--- config.mk ---
export PLATFORM = asap7
export DESIGN_NAME = sub_32bit
export DESIGN_NICKNAME = d
export VERILOG_FILES = /design/src/rtl/sub_32bit.sv
export SDC_FILE = /design/constraint.sdc
export NUM_CORES = 1
export LEC_CHECK = 0
export ABC_AREA = 1
export BUFFER_PORTS_ARGS = -buffer_cell BUFx2_ASAP7_75t_R
export CAP_MARGIN = 20
export CORE_AREA = 1 1 15.2 8.4
export CORNER = BC
export DETAILED_ROUTE_END_ITERATION = 8
export DIE_AREA = 0 0 16.2 9.4
export MAX_ROUTING_LAYER = M5
export PLACE_DENSITY = 0.71
export SKIP_LAST_GASP = 1
export SLEW_MARGIN = 20
export SYNTH_ARGS = -nofsm -noshare
export SYNTH_HDL_FRONTEND = slang
export SYNTH_SLANG_ARGS = --single-unit
--- constraint.sdc ---
# times in ps, capacitances in fF
create_clock -name clk -period 1410 [get_ports clk]
set_input_delay 282 -clock clk [delete_from_list [all_inputs] [get_ports clk]]
set_output_delay 282 -clock clk [all_outputs]
set_load 5 [all_outputs]
--- src/rtl/sub_32bit.sv ---
// sub_32bit: registered ripple-chain subtractor a - b; flag logic compiled in with `define SUB_FLAGS_EN
module full_adder (
  input  logic i_a,
  input  logic i_b,
  input  logic i_c,
  output logic o_s,
  output logic o_c
);
  assign o_s = i_a ^ i_b ^ i_c;
  assign o_c = (i_a & i_b) | (i_c & (i_a ^ i_b));
endmodule

module twos_complement #(
  parameter int WIDTH = 32
) (
  input  logic [WIDTH-1:0] i_in,
  output logic [WIDTH-1:0] o_out
);
  assign o_out = ~i_in + WIDTH'(1);
endmodule

module sub_32bit #(
  parameter int WIDTH = 32
) (
  input  logic             clk,
  input  logic             rst,
  input  logic             in_valid,
  input  logic [WIDTH-1:0] a,
  input  logic [WIDTH-1:0] b,
  output logic             out_valid,
  output logic [WIDTH-1:0] diff,
  output logic             borrow,
  output logic             overflow,
  output logic             zero,
  output logic             negative
);
  logic [WIDTH-1:0] w_nb;
  logic [WIDTH-1:0] w_sum;
  logic [WIDTH-1:0] w_c;
  logic             r_valid;
  logic [WIDTH-1:0] r_diff;

  twos_complement #(.WIDTH(WIDTH)) u_neg (.i_in(b), .o_out(w_nb));

  genvar i;
  generate
    for (i = 0; i < WIDTH; i++) begin : g_fa
      full_adder u_fa (
        .i_a(a[i]),
        .i_b(w_nb[i]),
        .i_c(i == 0 ? 1'b0 : w_c[i == 0 ? 0 : i-1]),
        .o_s(w_sum[i]),
        .o_c(w_c[i])
      );
    end
  endgenerate

  // result register: capture on in_valid, out_valid pulses one cycle per capture
  always_ff @(posedge clk or posedge rst) begin
    if (rst) begin
      r_valid <= 1'b0;
      r_diff  <= '0;
    end else begin
      r_valid <= in_valid;
      if (in_valid) r_diff <= w_sum;
    end
  end

  assign out_valid = r_valid;
  assign diff      = r_diff;

`ifdef SUB_FLAGS_EN
  logic w_borrow;
  logic w_overflow;
  logic r_borrow;
  logic r_overflow;
  logic r_zero;
  logic r_negative;

  // b == 0 negates to 0 with no carry out, so the raw ~c31 would wrongly signal a borrow
  assign w_borrow   = ~w_c[WIDTH-1] & (|b);
  assign w_overflow = (a[WIDTH-1] ^ b[WIDTH-1]) & (w_sum[WIDTH-1] ^ a[WIDTH-1]);

  // flag registers follow the same capture/hold rule as diff
  always_ff @(posedge clk or posedge rst) begin
    if (rst) begin
      r_borrow   <= 1'b0;
      r_overflow <= 1'b0;
      r_zero     <= 1'b0;
      r_negative <= 1'b0;
    end else if (in_valid) begin
      r_borrow   <= w_borrow;
      r_overflow <= w_overflow;
      r_zero     <= ~(|w_sum);
      r_negative <= w_sum[WIDTH-1];
    end
  end

  assign borrow   = r_borrow;
  assign overflow = r_overflow;
  assign zero     = r_zero;
  assign negative = r_negative;
`else
  logic w_unused;

  assign w_unused = w_c[WIDTH-1];
  assign borrow   = 1'b0;
  assign overflow = 1'b0;
  assign zero     = 1'b0;
  assign negative = 1'b0;
`endif
endmodule

==> results.py, run 1 <==
metrics = {
    "clock_network": {
        "cts-buffers-inserted": 5,
        "ctsHoldBuffers": 0,
        "clockRootBuffer": "BUFx4",
        "clock_path_buffers": 2,
        "insertion_delay_ps": 40,
        "cts_setup_buffers": 0,
        "tritoncts": "built",
        "htree_levels": 2,
        "cts.sink_count": 33,
        "cts-resized-gates": 0,
        "clk_pin_slew_ps": 14,
    },
    "routing": {
        "wire_per_inst_um": 1.49,
        "drtIter0Drc": 72,
        "routed_wl_um": 721,
        "drc": 0,
        "ant_nets": 0,
        "drt_first_pass_iters": 2,
        "vias": 2572,
        "via_per_inst": 5.33,
    },
    "layout": {
        "nets": 525,
        "layout_common_cells": "102 x BUFx2, 88 x INVx1, 37 x AO21x1",
        "drive_above_1_share": 0.366,
        "antenna_cells": 0,
        "syn_to_final_growth_pct": 27.3,
        "mostFrequentLayoutCell": "BUFx2",
    },
    "placed_design": {
        "dp_hpwl_um": 620,
        "portBuffers": 99,
        "place_congestion": 0.558,
    },
    "synth": {
        "synth-simple-area-share": 0.213,
        "synth_compound_area_frac": 0.101,
        "synth_fa_ha_area_frac": 0.156,
        "yosysWarningCount": 1,
        "synth_xor_xnor_area_share": 0.0900,
        "ys_seq_area_frac": 0.318,
        "syn_inst": 295,
        "synth_comb_area_leader": "simple AND/OR/NAND/NOR gates",
        "synth_area_per_cell_um2": 0.133,
        "yosysUniqueCellTypes": 23,
        "netlist_area_um2": 39.4,
        "synth_seq_cells": 33,
    },
    "timing": {
        "fmax_ghz": 0.800,
        "period_share": 0.887,
        "worstMarginPinSlew_ps": 205,
        "final_hold_viol_count": 0,
        "worst_clock_skew_ps": 0,
        "slew_headroom": 0.360,
        "fin_crit_ps": 1250,
        "maxSlewViolCount": 0,
        "grt_setup_unrepaired": "false",
        "setup_tns_ps": 0,
        "finalSetupViolCount": 0,
    },
    "worst_setup_path": {
        "path_class": "in -> reg",
        "critPathCaptureType": "flop",
        "slowest_delay_ps": 32,
        "crit_buf_inv": 22,
        "start_kind": "input pin",
        "slowest_stage": "FAx1",
        "cp.arrival_ps": 1276,
        "crit_top_cell": "FAx1",
        "rr_worst_depth": 2,
        "worstPathRequired_ps": 1435,
        "crit_family": "adder cells",
        "crit_cells": 56,
        "path_max_fanout": 4,
    },
    "pwr": {
        "leakage_nw": 25.6,
        "powerDensity_mw_per_mm2": 2500,
        "peakVddDrop_uv": 529,
        "p_total_mw": 0.125,
    },
    "floorplan": {
        "rows": 27,
        "dieArea_um2": 152,
        "io_pins": 104,
        "fp.dieW_um": 16.2,
        "die_h_um": 9.40,
        "core_area_um2": 103,
        "start_util": 0.382,
    },
    "grt": {
        "track_usage": 0.0803,
        "grt_overflow": 0,
        "grt_max_degree": 37,
        "grt_pass1_wl_um": 1230,
        "grt_pass1_vias": 2674,
    },
    "min_path": {
        "whs_path_depth": 2,
        "min_path_type": "reg -> reg",
    },
    "flow_run": {
        "maxCapViolCount": 0,
    },
    "status": {
        "outcome": "completed",
    },
}
[Yosys cell counts, drive strengths merged]
master      n  share of area
INV        89           0.10
NOR2       38          0.087
AO21       37          0.082
DFFASRHQN  33           0.32
FA         30           0.16
XOR2       20          0.082
BUF        10          0.019
NAND2       7          0.016
NAND3       7          0.052
AND2        5          0.013
NOR3        5          0.037
OA21        5          0.013
OR2         2         0.0059
XNOR2       2         0.0082
AND4        1         0.0026
AOI21       1         0.0030
OAI21       1         0.0030
TIEHI       1         0.0011
TIELO       1         0.0011
[power by group]
part / switching, mW / leakage, nW / internal, mW / total [mW]
clock: 0.0112 / 0.511 / 0.0112 / 0.0224
combinational: 0.0359 / 21.3 / 0.0251 / 0.0610
sequential: 0.00326 / 3.83 / 0.0384 / 0.0417
total: 0.0504 / 25.6 / 0.0747 / 0.125
[logic make-up (layout without fill, tap and decap cells)]
group,after synthesis,after routing
other cells,2,37
fa+ha+maj,30,30
compound gates,44,44
flops,33,33
simple gates,65,65
buf+inv,99,198
xor+xnor,22,22
[metal layers]
metal	wire (µm)	GRT usage	part of all wire	up-vias
M7	0	-	0	-
M6	0	-	0	0
M5	49	0.0279	0.068	0
M4	69	0.0252	0.096	57
M3	288	0.0994	0.40	133
M2	313	0.154	0.43	1383
M1	-	-	-	999
[through the flow]
step / hold WS (ps) / setup WS (ps) / cell area (µm²) / util / cells
6_report: 47.0 / 160 / 50.1 / 0.486 / 483
4_1_cts: 46.9 / 150 / 49.7 / 0.482 / 481
2_1_floorplan: 48.0 / 179 / 40.9 / - / 330
3_3_place_gp: 46.4 / 119 / 48.9 / 0.475 / 473
5_1_grt: 48.3 / 103 / 50.1 / 0.486 / 483
3_5_place_dp: 46.6 / 109 / 48.9 / 0.475 / 473
[registers in the layout (all words and copies together), names as in the netlist]
register,cells
diff,32
out_valid,1
[worst min-delay path: stages, from the launching register on]
cell and delay (ps):
DFFASRHQNx1 38, INVx1 7, AO21x1 15
[area by class of cell]
| type | instances | area [µm²] |
|---|---|---|
| Clock buffer | 8 | 0.729 |
| Fill cell | 548 | 53.0 |
| Inverter | 89 | 3.99 |
| Multi-Input combinational cell | 161 | 22.0 |
| Sequential cell | 33 | 12.5 |
| Tap cell | 54 | 1.57 |
| Tie cell | 37 | 1.62 |
| Timing Repair Buffer | 101 | 7.65 |
[path summary, 6_finish.rpt]
path,endpoint,from,slack (ps)
worst min register to register,diff[5],diff[5],47
worst max-delay path,diff[31],b[0],160
max in group asynchronous,diff[28],rst,1087
worst min-delay path,diff[5],diff[5],47
worst max register to register,diff[27],diff[27],1328
min in group asynchronous,diff[11],rst,293
(Power assumes the default switching activity.)
==> inputs of run 2 (changes only) <==
--- a/config.mk
+++ b/config.mk
@@ -8,12 +8,13 @@
 export ABC_AREA = 1
 export BUFFER_PORTS_ARGS = -buffer_cell BUFx2_ASAP7_75t_R
 export CAP_MARGIN = 20
-export CORE_AREA = 1 1 15.2 8.4
+export CORE_AREA = 1 1 14 9
 export CORNER = BC
+export CTS_BUF_LIST = BUFx4_ASAP7_75t_R BUFx8_ASAP7_75t_R BUFx16f_ASAP7_75t_R
 export DETAILED_ROUTE_END_ITERATION = 8
-export DIE_AREA = 0 0 16.2 9.4
+export DIE_AREA = 0 0 15 10
 export MAX_ROUTING_LAYER = M5
-export PLACE_DENSITY = 0.71
+export PLACE_DENSITY = 0.72
 export SKIP_LAST_GASP = 1
 export SLEW_MARGIN = 20
 export SYNTH_ARGS = -nofsm -noshare
==> run 2 against run 1 <==
  * Sequential share of layout area fell by 0.11 points
  * Power increased by 3.3%
  * Sequential power about the same
  * Global-route usage rose by 0.084 points
  * Hold slack lost 0.34 ps
  * Design area grew 0.44%
  * Clock power rose by 21%
==> results.py, run 2 (synthesis gave the netlist of run 1 again) <==
metrics = {
    "routing": {
        "ant_nets": 0,
        "wire_per_inst_um": 1.44,
        "drtIter0Drc": 54,
        "drt_first_pass_iters": 2,
        "drc": 0,
        "vias": 2608,
        "routed_wl_um": 703,
        "via_per_inst": 5.36,
    },
    "clock_network": {
        "htree_levels": 2,
        "ctsHoldBuffers": 0,
        "tritoncts": "built",
        "clockRootBuffer": "BUFx4",
        "cts_setup_buffers": 0,
        "cts.sink_count": 33,
        "clock_path_buffers": 2,
        "cts-buffers-inserted": 5,
        "cts-resized-gates": 0,
        "clk_pin_slew_ps": 15,
        "insertion_delay_ps": 40,
    },
    "worst_setup_path": {
        "worstPathRequired_ps": 1437,
        "path_class": "in -> reg",
        "cp.arrival_ps": 1271,
        "start_kind": "input pin",
        "slowest_delay_ps": 32,
        "crit_family": "adder cells",
        "r2r_start": "diff[11]",
        "critPathCaptureType": "flop",
        "slowest_stage": "FAx1",
        "path_max_fanout": 4,
        "rr_worst_depth": 2,
        "crit_top_cell": "FAx1",
        "crit_buf_inv": 22,
        "startpoint": "b[0]",
        "crit_cells": 56,
    },
    "floorplan": {
        "io_pins": 104,
        "rows": 29,
        "core_area_um2": 101,
        "start_util": 0.388,
        "dieArea_um2": 150,
        "die_h_um": 10,
        "fp.dieW_um": 15,
    },
    "grt": {
        "track_usage": 0.0811,
        "grt_pass1_vias": 2725,
        "grt_pass1_wl_um": 1210,
        "grt_max_degree": 34,
        "grt_overflow": 0,
    },
    "layout": {
        "antenna_cells": 0,
        "mostFrequentLayoutCell": "BUFx2",
        "nets": 525,
        "drive_above_1_share": 0.366,
        "layout_common_cells": "99 x BUFx2, 88 x INVx1, 37 x AO21x1",
        "instances_no_fill": 487,
        "final_area_um2": 50.3,
        "syn_to_final_growth_pct": 27.9,
        "largest_reg_flops": 32,
    },
    "timing": {
        "finalSetupViolCount": 0,
        "fmax_ghz": 0.803,
        "final_hold_viol_count": 0,
        "layout_setup_ws_ps": 165,
        "worstMarginPinSlew_ps": 208,
        "worst_clock_skew_ps": 0,
        "fin_crit_ps": 1245,
        "period_share": 0.883,
        "setup_tns_ps": 0,
        "maxSlewViolCount": 0,
        "slew_headroom": 0.351,
        "grt_setup_unrepaired": "false",
    },
    "placed_design": {
        "place_congestion": 0.609,
        "dpl_worst_slack_ps": 113,
        "portBuffers": 99,
        "placedCellCount": 479,
        "place_area_um2": 49.4,
        "dp_hpwl_um": 621,
    },
    "min_path": {
        "worstHoldStart": "diff[31]",
        "whs_path_depth": 3,
        "min_path_type": "reg -> reg",
    },
    "pwr": {
        "leakage_nw": 25.7,
        "powerDensity_mw_per_mm2": 2570,
        "p_total_mw": 0.129,
        "peakVddDrop_uv": 498,
    },
    "flow_run": {
        "maxCapViolCount": 0,
    },
    "status": {
        "outcome": "completed",
    },
}
==> run 2: routing by layer <==
layer / routed length (µm) / vias up / part of all wire / global-route usage
M7: 0 / - / 0 / -
M6: 0 / 0 / 0 / -
M5: 51 / 0 / 0.073 / 0.0294
M4: 70 / 65 / 0.10 / 0.0275
M3: 306 / 162 / 0.44 / 0.114
M2: 275 / 1382 / 0.39 / 0.137
M1: - / 999 / - / -
==> run 2: worst register-to-register path, stage by stage (launching register included) <==
cell and delay [ps]:
DFFASRHQNx1 47, NOR2x1 10, AO21x1 14
==> run 2: per-stage QoR <==
stage          utilization  hold WS, ps
6_report             0.496         46.7
3_5_place_dp         0.487         46.6
3_3_place_gp         0.483         46.3
2_1_floorplan            -         48.0
5_1_grt              0.496         47.9
4_1_cts              0.496         46.8
==> run 2: worst paths after layout <==
check | slack (ps) | to
hold reg to reg | 47 | diff[31]
setup reg to reg | 1328 | diff[11]
min in group asynchronous | 294 | diff[8]
setup / recovery | 165 | diff[31]
max in group asynchronous | 1087 | diff[24]
hold / removal | 47 | diff[31]
==> run 2: cell type report <==
type / count / area (µm²)
Fill cell: 532 / 51.1
Tie cell: 37 / 1.62
Tap cell: 58 / 1.69
Clock inverter: 1 / 0.0583
Timing Repair Buffer: 101 / 7.57
Multi-Input combinational cell: 161 / 22.0
Inverter: 89 / 3.99
Clock buffer: 7 / 0.860
Sequential cell: 33 / 12.5
==> run 2: report_power, final <==
part	internal [mW]	total, mW	leakage [nW]	switching, mW
clock network	0.0150	0.0270	0.718	0.0120
logic	0.0250	0.0605	21.2	0.0355
registers	0.0384	0.0417	3.83	0.00331
==> inputs of run 3 (changes only) <==
--- a/config.mk
+++ b/config.mk
@@ -13,7 +13,6 @@
 export CTS_BUF_LIST = BUFx4_ASAP7_75t_R BUFx8_ASAP7_75t_R BUFx16f_ASAP7_75t_R
 export DETAILED_ROUTE_END_ITERATION = 8
 export DIE_AREA = 0 0 15 10
-export MAX_ROUTING_LAYER = M5
 export PLACE_DENSITY = 0.72
 export SKIP_LAST_GASP = 1
 export SLEW_MARGIN = 20
==> run 3 against run 2 <==
  * Sequential power hardly changed
  * Sequential share of layout area is 0.17 points higher
  * Critical path type unchanged
  * Flip-flop and latch count stayed put
  * First-iteration DRC count is 9.3% higher
  * Largest power group unchanged
  * Critical path depth stayed put
  * Fmax hardly changed
==> results.py, run 3 (synthesis gave the netlist of run 1 again) <==
metrics = {
    "status": {
        "outcome": "completed",
    },
    "worst_setup_path": {
        "worstPathRequired_ps": 1435,
        "critPathCaptureType": "flop",
        "slowest_delay_ps": 32,
        "slowest_stage": "FAx1",
        "path_max_fanout": 4,
        "rr_worst_depth": 2,
        "crit_top_cell": "FAx1",
        "path_class": "in -> reg",
        "start_kind": "input pin",
        "r2r_setup_slack_ps": 1328,
        "cp.arrival_ps": 1269,
    },
    "layout": {
        "syn_to_final_growth_pct": 27.0,
        "drive_above_1_share": 0.363,
        "seq_area_um2": 12.5,
        "layout_common_cells": "99 x BUFx2, 88 x INVx1, 37 x AO21x1",
        "instances_no_fill": 485,
        "mostFrequentLayoutCell": "BUFx2",
        "multi_input_area_um2": 22.0,
        "num-fill-cells": 533,
        "antenna_cells": 0,
        "largest_reg_flops": 32,
        "nets": 525,
    },
    "min_path": {
        "min_path_type": "reg -> reg",
        "whs_path_depth": 3,
    },
    "clock_network": {
        "cts-resized-gates": 0,
        "ctsHoldBuffers": 0,
        "insertion_delay_ps": 39,
        "cts-buffers-inserted": 5,
        "htree_levels": 2,
        "clockRootBuffer": "BUFx4",
        "cts.sink_count": 33,
        "clk_pin_slew_ps": 14,
        "tritoncts": "built",
        "clock_path_buffers": 2,
        "cts_setup_buffers": 0,
    },
    "floorplan": {
        "rows": 29,
        "core_area_um2": 101,
        "io_pins": 104,
        "fp.dieW_um": 15,
        "die_h_um": 10,
        "start_util": 0.388,
        "dieArea_um2": 150,
    },
    "routing": {
        "via_per_inst": 5.30,
        "routed_wl_um": 692,
        "wl_m3_um": 298,
        "drt_first_pass_iters": 2,
        "m4WireLength_um": 73,
        "drtIter0Drc": 59,
        "vias": 2571,
        "ant_nets": 0,
        "drc": 0,
        "m2Wirelength_um": 269,
        "wire_per_inst_um": 1.43,
    },
    "timing": {
        "fmax_ghz": 0.804,
        "worst_clock_skew_ps": 0,
        "grt_setup_unrepaired": "false",
        "worstMarginPinSlew_ps": 202,
        "holdWs_ps": 46.9,
        "slew_headroom": 0.368,
        "finalSetupViolCount": 0,
        "fin_crit_ps": 1244,
        "maxSlewViolCount": 0,
        "setup_tns_ps": 0,
        "final_hold_viol_count": 0,
        "period_share": 0.882,
    },
    "pwr": {
        "powerDensity_mw_per_mm2": 2440,
        "leakage_nw": 25.4,
        "peakVddDrop_uv": 489,
    },
    "grt": {
        "grt_max_degree": 34,
        "track_usage": 0.0610,
        "grt_pass1_wl_um": 1210,
        "grt_overflow": 0,
        "grt_pass1_vias": 2740,
    },
    "placed_design": {
        "dp_hpwl_um": 621,
        "portBuffers": 99,
        "placedCellCount": 479,
        "place_congestion": 0.568,
    },
    "flow_run": {
        "maxCapViolCount": 0,
    },
}
run 3: cell count changes in the layout (fill, tap and decap cells not counted):
cell	delta
BUFx8	-2
run 3: report_power, final:
| group | internal [mW] | leakage (nW) | total [mW] | switching [mW] |
|---|---|---|---|---|
| Sequential | 0.0384 | 3.83 | 0.0417 | 0.00328 |
| Clock | 0.00873 | 0.413 | 0.0195 | 0.0107 |
| Combinational | 0.0250 | 21.2 | 0.0605 | 0.0355 |
| Total | 0.0722 | 25.4 | 0.122 | 0.0495 |
run 3: metrics by stage:
stage	utilization	total power, mW	area (µm²)	setup slack, ps
CTS	0.493	0.123	50.0	156
global placement	0.483	0.103	49.1	120
detailed placement	0.487	0.104	49.4	117
floorplan	-	0.0873	40.9	179
global route	0.493	0.127	50.0	107
finish	0.493	0.122	50.0	166
run 3: final cells by class:
class | count | share of cell area
clock buffers | 5 | 0.0102
clock inverters | 1 | 0.00117
repair buffers | 101 | 0.151
well taps | 58 | 0.0338
tie cells | 37 | 0.0324
multi-input cells | 161 | 0.441
inverters | 89 | 0.0799
flip-flops and latches | 33 | 0.250
run 3: critical path, delay by kind of cell:
kind	cells	cell delay [ps]
buffers and inverters	22	304
AOI/OAI and AO/OA	1	9
adders and majority gates	30	604
xor gates and xnor gates	2	43
and+or+nand+nor	1	22
run 3: worst paths after layout:
kind,start,to
max,b[0],diff[31]
min,diff[31],diff[31]
max reg2reg,diff[23],diff[23]
min reg2reg,diff[31],diff[31]
max in group asynchronous,rst,diff[29]
min in group asynchronous,rst,diff[8]
run 3: routing by layer:
layer | up-vias | track usage | share of wire
M1 | 997 | - | -
M2 | 1372 | 0.137 | 0.39
M3 | 147 | 0.110 | 0.43
M4 | 55 | 0.0270 | 0.11
M5 | 0 | 0.0263 | 0.071
M6 | 0 | 0 | 0
M7 | - | 0 | 0
